===== config.mk =====
export PLATFORM = asap7
export DESIGN_NAME = rr_arb4_ctrl
export DESIGN_NICKNAME = d
export VERILOG_FILES = /design/src/rtl/rr_arb4_ctrl_pkg.sv /design/src/rtl/rr_arb4_ctrl_gnt_decoder.sv /design/src/rtl/rr_arb4_ctrl.sv
export SDC_FILE = /design/constraint.sdc
export NUM_CORES = 1
export LEC_CHECK = 0
export ABC_AREA = 1
export BUFFER_PORTS_ARGS = -buffer_cell BUFx2_ASAP7_75t_R
export CORE_MARGIN = 0.75
export CORE_UTILIZATION = 23
export CORNER = BC
export CTS_BUF_LIST = BUFx8_ASAP7_75t_R
export CTS_CLUSTER_SIZE = 40
export DETAILED_ROUTE_END_ITERATION = 8
export REMOVE_ABC_BUFFERS = 1
export SLEW_MARGIN = 15
export SYNTH_ARGS = -nofsm -noshare
export SYNTH_HDL_FRONTEND = slang
export SYNTH_SLANG_ARGS = --single-unit

===== constraint.sdc =====
# times in ps, capacitances in fF
create_clock -name clk -period 210 [get_ports clk]
set_input_delay 21 -clock clk [delete_from_list [all_inputs] [get_ports clk]]
set_output_delay 21 -clock clk [all_outputs]
set_load 2 [all_outputs]

===== src/rtl/rr_arb4_ctrl_pkg.sv =====
// rtl/rr_arb4_ctrl_pkg.sv - shared types, constants and rotating-priority pick for rr_arb4_ctrl
package rr_arb4_ctrl_pkg;

  localparam int NUM_REQ = 4;
  localparam int IDX_W   = 2;

  typedef enum logic {
    IDLE  = 1'b0,
    GRANT = 1'b1
  } arb_state_t;

  // First set request bit scanning ptr, ptr+1, ... with wrap-around.
  function automatic logic [IDX_W-1:0] rr_pick(input logic [NUM_REQ-1:0] req,
                                               input logic [IDX_W-1:0]   ptr);
    logic [IDX_W-1:0] idx;
    logic             found;
    rr_pick = ptr;
    found   = 1'b0;
    for (int k = 0; k < NUM_REQ; k++) begin
      idx = ptr + IDX_W'(k);
      if (!found && req[idx]) begin
        rr_pick = idx;
        found   = 1'b1;
      end
    end
  endfunction

endpackage


===== src/rtl/rr_arb4_ctrl_gnt_decoder.sv =====
// rtl/rr_arb4_ctrl_gnt_decoder.sv - 2-to-4 one-hot decoder with enable
import rr_arb4_ctrl_pkg::*;

module gnt_decoder (
  input  logic               i_en,
  input  logic [IDX_W-1:0]   i_id,
  output logic [NUM_REQ-1:0] o_onehot
);

  always_comb begin
    o_onehot = '0;
    if (i_en) o_onehot[i_id] = 1'b1;
  end

endmodule


===== src/rtl/rr_arb4_ctrl.sv =====
// rtl/rr_arb4_ctrl.sv - 4-way round-robin arbiter with hold-time pre-emption; ARB_LOCK_EN adds the lock input
import rr_arb4_ctrl_pkg::*;

module rr_arb4_ctrl #(
  parameter int MAX_HOLD = 8
) (
  input  logic               clk,
  input  logic               rst,
`ifdef ARB_LOCK_EN
  input  logic               lock,
`endif
  input  logic [NUM_REQ-1:0] req,
  output logic [NUM_REQ-1:0] gnt,
  output logic [IDX_W-1:0]   gnt_id,
  output logic               gnt_valid
);

  localparam logic [7:0] MAX_HOLD_C = 8'(MAX_HOLD);

  arb_state_t          r_state;
  arb_state_t          w_state_nxt;
  logic [IDX_W-1:0]    r_ptr;
  logic [IDX_W-1:0]    r_gnt_id;
  logic [7:0]          r_hold_cnt;
  logic [NUM_REQ-1:0]  w_gnt;
  logic                w_gnt_valid;
  logic                w_lock;
  logic                w_others;
  logic                w_preempt;
  logic                w_release;

`ifdef ARB_LOCK_EN
  assign w_lock = lock;
`else
  assign w_lock = 1'b0;
`endif

  // w_gnt is zero outside GRANT, so only the owner's bit is masked.
  assign w_others  = |(req & ~w_gnt);
  assign w_preempt = (r_hold_cnt == MAX_HOLD_C) && w_others && !w_lock;
  assign w_release = !req[r_gnt_id] || w_preempt;

  always_ff @(posedge clk) begin
    if (rst) r_state <= IDLE;
    else     r_state <= w_state_nxt;
  end

  always_comb begin
    w_state_nxt = r_state;
    case (r_state)
      IDLE:    if (|req)     w_state_nxt = GRANT;
      GRANT:   if (w_release) w_state_nxt = IDLE;
      default: w_state_nxt = IDLE;
    endcase
  end

  always_comb begin
    w_gnt_valid = (r_state == GRANT);
  end

  always_ff @(posedge clk) begin
    if (rst) begin
      r_ptr      <= '0;
      r_gnt_id   <= '0;
      r_hold_cnt <= '0;
    end else if (r_state == IDLE) begin
      if (|req) begin
        r_gnt_id   <= rr_pick(req, r_ptr);
        r_hold_cnt <= 8'd1;
      end
    end else if (w_release) begin
      r_ptr      <= r_gnt_id + 1'b1;
      r_hold_cnt <= '0;
    end else if (r_hold_cnt != MAX_HOLD_C) begin
      r_hold_cnt <= r_hold_cnt + 8'd1;
    end
  end

  gnt_decoder u_gnt_decoder (
    .i_en     (w_gnt_valid),
    .i_id     (r_gnt_id),
    .o_onehot (w_gnt)
  );

  assign gnt       = w_gnt;
  assign gnt_id    = r_gnt_id;
  assign gnt_valid = w_gnt_valid;

endmodule


==> out/metrics.csv, run 1 <==
metric,value,unit
layout_commonest_cell,NAND2x1,
status,"finished, final reports clean",
relSlewSlack,0.8516,
globalRoute.busiestLayer,M2,
first_pass_iters,2,
die_w,10.71,um
power-per-cell-area,18980,nW/um2
use_m4,0.01840,
m3_usage,0.07056,
core,81.79,um2
avgSynthCellArea,0.1141,um2
worstSetupPathType,reg -> reg,
fp-row-count,33,
hpwl,271.7,um
hold_viol,0,
pre_cts_ws,4.589,ps
place.gp.congestion,0.5258,
synth-adder-area-share,0,
cp_max_fo,7,
power.share.sequential,0.276,
comb_power_share,0.493,
cts.path.max_buffers,2,
cts_tree,built,
worst_ep_arrival_time,223,ps
grt_setup_unrepaired,false,
ys_seq_elements,13,
ys_seq_area_frac,0.1943,
clkTransAtPathRegs,10,ps
p_int,257.0,uW
htreeDepth,1,
num_vias,1330,
p_leak,13.78,nW
synth_comb_area_leader,simple AND/OR/NAND/NOR gates,
switchingPower,180.7,uW
syn_inst,171,
wirelength,321,um
cts_setup_buffers,0,
worst_hold_path_type,in -> reg,
yosysTopAreaCellShare,0.1943,
setup-tns-final,0,ps
routedWlPerCell,1.254,um
grt_usage,0.03668,
start_util,0.2385,
cts.sinks,13,
ant_nets,0,
grt_max_degree,12,
post-route-period-util,0.9551,
worst_ep_required_time,232,ps
clk_latency,33,ps
cts_hold_buf,0,
die_area,114.7,um2
power_frac_clock,0.230,
fmax,4.986,GHz
fin_crit,200.6,ps
die-height,10.71,um
yosysUniqueCellTypes,27,
syn2layout_area_growth,18.24,%
vdd_drop_max,4021,uV
nets,197,
setup_ws,9.432,ps
fin_skew,0.9051,ps
setup_viol,0,
synth_xor_area_frac,0.07474,
cap_violations,0,
final_cell_mix,"28 x NAND2x1, 22 x NOR2x1, 22 x INVx1",
drtIter0Drc,13,
overflow,0,
ios,13,
synth-compound-area-share,0.2407,
avgViaCountPerCell,5.195,
tightest_slew,47.48,ps
cts_resized,0,
switching_share,0.4129,
drive_gt1_frac,0.2632,
critPathLaunchType,flip-flop,
grt_pass1_vias,1258,
synth_area,19.51,um2
grt_pass1_wl,542,um
synth.area.top_cells,"DFFHQNx1 19%, NAND2x1 13%, NOR2x1 9.9%",
synth_area_leader_cell,DFFHQNx1,
cts-root-buf,BUFx8,
io_buffer_count,12,
grt_use_m2,0.08751,
synthSimpleGateAreaFrac,0.3744,
drc,0,
cts_buffers,3,
yosysWarnings,1,
antenna_cells,0,
critPathCaptureType,flip-flop,
drv_slew,0,
-- cells by family after synthesis --
family                    Yosys count
DFF                                13
buffers and inverters              35
AOI/OAI and AO/OA                  42
and+or+nand+nor                    72
xor gates and xnor gates            9
-- cell usage after synthesis --
cell,n
XNOR2x2,1
DFFHQNx1,13
NOR2x1,22
XOR2x1,1
AND3x4,1
OAI21x1,14
AND4x1,1
NOR3x1,1
AOI21x1,16
INVx2,5
BUFx6f,4
INVx1,21
BUFx2,2
BUFx3,1
NAND2x1,28
INVx4,1
AO21x1,7
AND3x1,3
AO22x1,1
NOR2x2,1
OA21x2,3
NAND3x1,10
OAI22x1,1
INVx8,1
XOR2x2,7
OR4x1,1
AND2x2,4
-- power by group through the flow --
stage	Combinational, mW	Clock (mW)	Sequential (mW)
floorplan	0.163	0	0.131
CTS	0.217	0.102	0.121
detailed placement	0.217	0	0.123
global route	0.227	0.104	0.122
global placement	0.217	0	0.123
finish	0.216	0.101	0.121
-- worst max-delay path: stages, from the launching register on --
cell and delay, ps:
DFFHQNx1 52, BUFx3 25, OAI21x1 12, OAI21x1 14, INVx2 8, AOI21x1 9
OAI21x1 24, BUFx3 25, NAND3x1 9, AOI21x1 9
-- path summary, 6_finish.rpt --
kind / endpoint / startpoint / depth (start not counted) / slack [ps]
max: r_hold_cnt[7]$_SDFFE_PP0P_ / gnt_valid$_SDFF_PP0_ / 9 / 9
min: r_hold_cnt[4]$_SDFFE_PP0P_ / rst / 2 / 10
max reg2reg: r_hold_cnt[7]$_SDFFE_PP0P_ / gnt_valid$_SDFF_PP0_ / 9 / 9
min reg2reg: r_hold_cnt[0]$_SDFFE_PP0P_ / r_hold_cnt[0]$_SDFFE_PP0P_ / 1 / 43
-- through the flow --
step,cells,total power [mW],area (um2),hold slack (ps),util
2_1_floorplan,164,0.2933,18.69,15.73,-
3_3_place_gp,252,0.3402,22.48,43.45,0.2749
3_5_place_dp,252,0.3400,22.48,43.27,0.2749
4_1_cts,256,0.4403,23.05,9.787,0.2818
5_1_grt,256,0.4528,23.07,11.11,0.2820
6_report,256,0.4377,23.07,9.561,0.2820
-- sequential cells by signal, summed over array words and instances (netlist names) --
register and cells:
gnt_id 2, gnt_valid 1, r_hold_cnt 8, r_ptr 2
-- cell type report --
class | count | area (um2)
clock inverter | 1 | 0.04374
multi-input combinational | 123 | 13.46
tap | 66 | 1.925
inverter | 28 | 1.443
timing repair buffer | 22 | 1.866
clock buffer | 3 | 0.5249
sequential | 13 | 3.805
fill | 406 | 58.73
-- layer usage --
metal	wire length [um]	vias up	part of all wire
M4	20	2	0.062
M3	151	39	0.47
M1	-	578	-
M6	0	0	0
M2	149	711	0.46
M7	0	-	0
M5	0	0	0
Power figures use the tool's default switching activity.
==> run 2, diff against run 1 <==
--- a/config.mk
+++ b/config.mk
@@ -8,11 +8,13 @@
 export ABC_AREA = 1
 export BUFFER_PORTS_ARGS = -buffer_cell BUFx2_ASAP7_75t_R
 export CORE_MARGIN = 0.75
-export CORE_UTILIZATION = 23
+export CORE_UTILIZATION = 60
 export CORNER = BC
 export CTS_BUF_LIST = BUFx8_ASAP7_75t_R
 export CTS_CLUSTER_SIZE = 40
 export DETAILED_ROUTE_END_ITERATION = 8
+export GPL_TIMING_DRIVEN = 0
+export PLACE_DENSITY = 0.82
 export REMOVE_ABC_BUFFERS = 1
 export SLEW_MARGIN = 15
 export SYNTH_ARGS = -nofsm -noshare
==> out/metrics.csv, run 2 (synthesis gave the netlist of run 1 again) <==
metric,value,unit,change
post-route-period-util,0.9725,,+0.01739
grt_max_degree,12,,unchanged
drtIter0Drc,31,,+18
critPathLaunchType,flip-flop,,
cts_buffers,3,,unchanged
drt-m2-wl,126,um,-15%
worst_ep_required_time,231,ps,about the same
hold_viol,0,,unchanged
critPathCaptureType,flip-flop,,
layout_commonest_cell,NAND2x1,,
cts.sinks,13,,unchanged
reg2regPathDepth,11,,+2
fin_crit,204.2,ps,+3.652 ps
start_util,0.6371,,+0.3986
critPathSlowestCell,DFFHQNx2,,
ios,13,,unchanged
cts-root-buf,BUFx8,,
max_stage_delay,53,ps,about the same
wirelength,327,um,+1.9%
setup_viol,0,,unchanged
m4WireLength,27,um,+35%
die-height,7.202,um,-33%
path_cells,INVx4 > NOR2x2 > AO21x1 > NAND2x1 > INVx2 > AOI21x1 > OAI21x1 > BUFx6f > NAND2x1 > NAND2x1 > AOI21x1,,
p_leak,13.42,nW,-2.6%
min_path_cells,2,,unchanged
place.gp.congestion,0.5063,,-3.7%
worst_path_dominant_cell_family,flip-flops,,
setup_ws,5.780,ps,-3.652 ps
grt_pass1_wl,568,um,+4.8%
drv_slew,0,,unchanged
worst_hold_path_type,in -> reg,,
hold_slack,9.222,ps,-0.3390 ps
path_buf_inv,3,,unchanged
hpwl,258.8,um,-4.7%
cap_violations,0,,unchanged
largest_reg_flops,8,,unchanged
cts_tree,built,,
reg2reg_slack,6,ps,-4 ps
routedWlPerCell,1.453,um,+16%
io_buffer_count,12,,unchanged
cts.path.max_buffers,2,,unchanged
status,"finished, final reports clean",,
clk_latency,33,ps,about the same
worst_ep_arrival_time,225,ps,+3 ps
crit_top_cell,NAND2x1,,
fin_skew,0.9915,ps,+0.08642 ps
reg2reg_from,gnt_id[0]$_SDFFE_PP0P_,,
wl_m3,170,um,+13%
num_vias,1375,,+3.4%
top_register,r_hold_cnt,,
die_area,51.87,um2,-55%
syn2layout_area_growth,12.18,%,
pre_cts_ws,-32.36,ps,-36.95 ps
worstHoldStart,rst,,
r2r_end,r_hold_cnt[3]$_SDFFE_PP0P_,,
antenna_cells,0,,unchanged
tightest_slew,46.50,ps,-0.9787 ps
cts_hold_buf,0,,unchanged
die_w,7.202,um,-33%
overflow,0,,unchanged
ant_nets,0,,unchanged
power-per-cell-area,19750,nW/um2,+4.1%
min_to,r_hold_cnt[6]$_SDFFE_PP0P_,,
grt_pass1_vias,1324,,+5.2%
clkTransAtPathRegs,9,ps,about the same
avgViaCountPerCell,6.111,,+18%
grt_setup_unrepaired,true,,
fmax,4.897,GHz,-1.8%
first_pass_iters,2,,unchanged
vdd_drop_max,11370,uV,+180%
htreeDepth,1,,unchanged
grt_usage,0.08546,,+0.04878
relSlewSlack,0.8547,,+0.003059
drc,0,,unchanged
worstSetupPathType,reg -> reg,,
drive_gt1_frac,0.2703,,+0.007112
fp-row-count,20,,-39%
core,30.62,um2,-63%
final_cell_mix,"28 x NAND2x1, 22 x NOR2x1, 22 x INVx1",,
cp_max_fo,8,,+1
nets,192,,-2.5%
run 2: power by group:
| part | internal (mW) | total (mW) | switching [mW] | leakage [nW] |
|---|---|---|---|---|
| Sequential | 0.108 | 0.128 | 0.0196 | 2.32 |
| Clock | 0.0657 | 0.0992 | 0.0335 | 0.473 |
| Combinational | 0.0786 | 0.205 | 0.127 | 10.6 |
run 2: worst max path at each step:
stage | start | endpoint | slack [ps] | cells after the start
2_1_floorplan | r_ptr[0]$_SDFFE_PP0P_ | gnt_id[1]$_SDFFE_PP0P_ | -15 | 10
3_3_place_gp | r_ptr[0]$_SDFFE_PP0P_ | gnt_id[1]$_SDFFE_PP0P_ | -27 | 10
3_5_place_dp | r_ptr[0]$_SDFFE_PP0P_ | gnt_id[1]$_SDFFE_PP0P_ | -32 | 10
4_1_cts | gnt_id[0]$_SDFFE_PP0P_ | r_hold_cnt[3]$_SDFFE_PP0P_ | 3 | 11
5_1_grt | gnt_id[0]$_SDFFE_PP0P_ | r_hold_cnt[3]$_SDFFE_PP0P_ | -1 | 11
6_report | gnt_id[0]$_SDFFE_PP0P_ | r_hold_cnt[3]$_SDFFE_PP0P_ | 6 | 11
run 2: layout make-up:
type | count | area, um2
Clock buffer | 3 | 0.5249
Clock inverter | 1 | 0.04374
Fill cell | 161 | 8.733
Inverter | 28 | 1.443
Multi-Input combinational cell | 123 | 13.47
Sequential cell | 13 | 3.864
Tap cell | 40 | 1.166
Timing Repair Buffer | 17 | 1.371
run 2: repair_timing:
action                     in CTS  in global routing
setup buffers                   5                  0
setup endpoints to repair      12                  5
resized for setup               1                  5
pin swaps                       1                  0
run 2: through the flow:
stage          power, mW  TNS [ps]    util  std cells  area [um2]
6_report          0.4323         0  0.7148        225       21.88
5_1_grt           0.4466   -0.9592  0.7148        225       21.88
4_1_cts           0.4315         0  0.7124        225       21.81
3_5_place_dp      0.3226    -162.6  0.6771        216       20.73
3_3_place_gp      0.3189    -131.0  0.6771        216       20.73
2_1_floorplan     0.2933    -45.85       -        164       18.69
run 2: worst reg2reg max path: stages (launching register included):
cell	delay [ps]
DFFHQNx2	53
INVx4	15
NOR2x2	11
AO21x1	19
NAND2x1	14
INVx2	7
AOI21x1	10
OAI21x1	12
BUFx6f	20
NAND2x1	13
NAND2x1	9
AOI21x1	9
run 2: routing by layer:
metal / vias to the layer above / global-route usage / part of all wire
M3: 68 / 0.1824 / 0.52
M6: 0 / 0 / 0
M7: - / 0 / 0
M4: 9 / 0.02310 / 0.083
M1: 567 / - / -
M2: 731 / 0.1948 / 0.39
M5: 0 / 0.01280 / 0.0061
==> run 3, diff against run 2 <==
--- a/config.mk
+++ b/config.mk
@@ -8,13 +8,13 @@
 export ABC_AREA = 1
 export BUFFER_PORTS_ARGS = -buffer_cell BUFx2_ASAP7_75t_R
 export CORE_MARGIN = 0.75
-export CORE_UTILIZATION = 60
+export CORE_UTILIZATION = 55
 export CORNER = BC
 export CTS_BUF_LIST = BUFx8_ASAP7_75t_R
 export CTS_CLUSTER_SIZE = 40
 export DETAILED_ROUTE_END_ITERATION = 8
 export GPL_TIMING_DRIVEN = 0
-export PLACE_DENSITY = 0.82
+export PLACE_DENSITY = 0.79
 export REMOVE_ABC_BUFFERS = 1
 export SLEW_MARGIN = 15
 export SYNTH_ARGS = -nofsm -noshare
==> constraint.sdc (replaced) <==
# times in ps, capacitances in fF
create_clock -name clk -period 180 [get_ports clk]
set_input_delay 18 -clock clk [delete_from_list [all_inputs] [get_ports clk]]
set_output_delay 18 -clock clk [all_outputs]
set_load 2 [all_outputs]
==> out/metrics.csv, run 3 (synthesis gave the netlist of run 1 again) <==
metric,value,unit,change
status,"finished, violations left",,
violations,setup timing,,
die_w,7.455,um,+3.5%
cts.path.max_buffers,2,,unchanged
finalNonFillerCells,245,,+8.9%
ant_nets,0,,unchanged
ios,13,,unchanged
cts.sinks,13,,unchanged
placed_area,20.79,um2,+0.28%
routedWlPerCell,1.478,um,+1.7%
p_leak,15.74,nW,+17%
power-per-cell-area,23230,nW/um2,+18%
die-height,7.455,um,+3.5%
io_buffer_count,12,,unchanged
place.gp.congestion,0.4961,,-2.0%
post-route-period-util,1.125,,+0.1522
critPathLaunchType,flip-flop,,
worst_ep_required_time,204,ps,-27 ps
setup_ws,-22.44,ps,-28.22 ps
critPathSlowestCell,DFFHQNx2,,
fp-row-count,21,,+5.0%
clk_latency,32,ps,about the same
nets,210,,+9.4%
grt_max_degree,12,,unchanged
fmax,4.940,GHz,+0.88%
hold_viol,0,,unchanged
worstSetupPathType,reg -> reg,,
layout_commonest_cell,NAND2x1,,
cp_max_fo,5,,-3
overflow,0,,unchanged
max_stage_delay,54,ps,about the same
first_pass_iters,2,,unchanged
drv_slew,0,,unchanged
setup_viol,13,,+13
drc,0,,unchanged
cts_buffers,3,,unchanged
worst_ep_arrival_time,226,ps,about the same
path_cells,INVx4 > BUFx6f > AND3x4 > OAI21x1 > INVx2 > AOI21x1 > OAI21x1 > BUFx3 > AO21x1 > AOI21x1,,
avgViaCountPerCell,5.882,,-3.8%
tightest_slew,47.00,ps,+0.4951 ps
crit_start,gnt_id[0]$_SDFFE_PP0P_,,
core,33.68,um2,+10%
cts-root-buf,BUFx8,,
worst_hold_path_type,in -> reg,,
critPathCaptureType,flip-flop,,
fin_crit,202.4,ps,-1.780 ps
die_area,55.58,um2,+7.1%
reg2reg_from,gnt_id[0]$_SDFFE_PP0P_,,
clkTransAtPathRegs,9,ps,about the same
grt_pass1_vias,1374,,+3.8%
placed_cells,218,,+0.93%
htreeDepth,1,,unchanged
drtIter0Drc,18,,-42%
cap_violations,0,,unchanged
largest_reg_flops,8,,unchanged
start_util,0.5792,,-0.05793
antenna_cells,0,,unchanged
grt_setup_unrepaired,true,,
cts_tree,built,,
drive_gt1_frac,0.3596,,+0.08934
relSlewSlack,0.8531,,-0.001548
grt_pass1_wl,611,um,+7.6%
final_cell_mix,"26 x NAND2x1, 22 x NOR2x1, 19 x INVx1",,
grt_usage,0.08246,,-0.003007
syn2layout_area_growth,22.87,%,
vdd_drop_max,8491,uV,-25%
num_vias,1441,,+4.8%
wirelength,362,um,+11%
worstHoldStart,rst,,
cts_hold_buf,0,,unchanged
fin_skew,0.8425,ps,-0.1490 ps
fin_area,23.97,um2,+9.5%
n_fill_cell,161,,unchanged
top_register,r_hold_cnt,,
hpwl,253,um,-2.2%
-- run 3: cell types whose count changed in the layout (fill, tap and decap cells not counted), sizes merged --
| cell | delta |
|---|---|
| BUF | +18 |
-- run 3: path summary, 6_finish.rpt --
path	endpoint	slack, ps	cells past startpoint
worst max-delay path	r_ptr[0]$_SDFFE_PP0P_	-22	10
worst min-delay path	r_hold_cnt[3]$_SDFFE_PP0P_	7	2
worst max register to register	r_ptr[0]$_SDFFE_PP0P_	-22	10
worst min register to register	r_hold_cnt[0]$_SDFFE_PP0P_	54	2
-- run 3: layout make-up --
class	instances	area [um2]	share of cell area
Inverter	28	1.487	0.06204
Timing Repair Buffer	35	3.237	0.1350
Multi-Input combinational cell	123	13.59	0.5669
Clock buffer	3	0.5249	0.02190
Sequential cell	13	3.864	0.1612
Clock inverter	1	0.04374	0.001825
Tap cell	42	1.225	0.05109
-- run 3: through the flow --
stage,hold WS (ps),setup slack (ps),util,total power [mW],TNS (ps)
2_1_floorplan,12.73,-44.70,-,0.3422,-390.0
3_3_place_gp,40.61,-56.61,0.6173,0.3715,-496.1
3_5_place_dp,40.81,-61.28,0.6173,0.3759,-543.3
4_1_cts,6.149,-16.95,0.6961,0.5378,-185.6
5_1_grt,7.310,-27.16,0.7117,0.5736,-287.0
6_report,6.705,-22.44,0.7117,0.5569,-222.0
-- run 3: worst max-delay path, delay by kind of cell, from the launching register on --
family / cells / cell delay (ps)
compound gates: 5 / 67
simple gates: 1 / 16
flops: 1 / 54
buf+inv: 4 / 53
-- run 3: where the power goes --
group          total (mW)  switching [mW]  internal (mW)
clock network       0.116          0.0397         0.0766
logic               0.292           0.162          0.130
registers           0.149          0.0222          0.126
total               0.557           0.224          0.333
-- run 3: layer usage --
layer | share of wire | track usage | wire length (um) | up-vias
M7 | 0 | 0 | 0 | -
M6 | 0 | 0 | 0 | 0
M5 | 0 | 0.006998 | 0 | 0
M4 | 0.066 | 0.02504 | 24 | 4
M3 | 0.53 | 0.1820 | 191 | 71
M2 | 0.40 | 0.1817 | 145 | 764
M1 | - | - | - | 602
-- run 3: timing repair --
action	CTS	global route
gates resized for setup	11	2
setup buffers	18	5
endpoints found under the setup margin	13	13
pin swaps	11	10
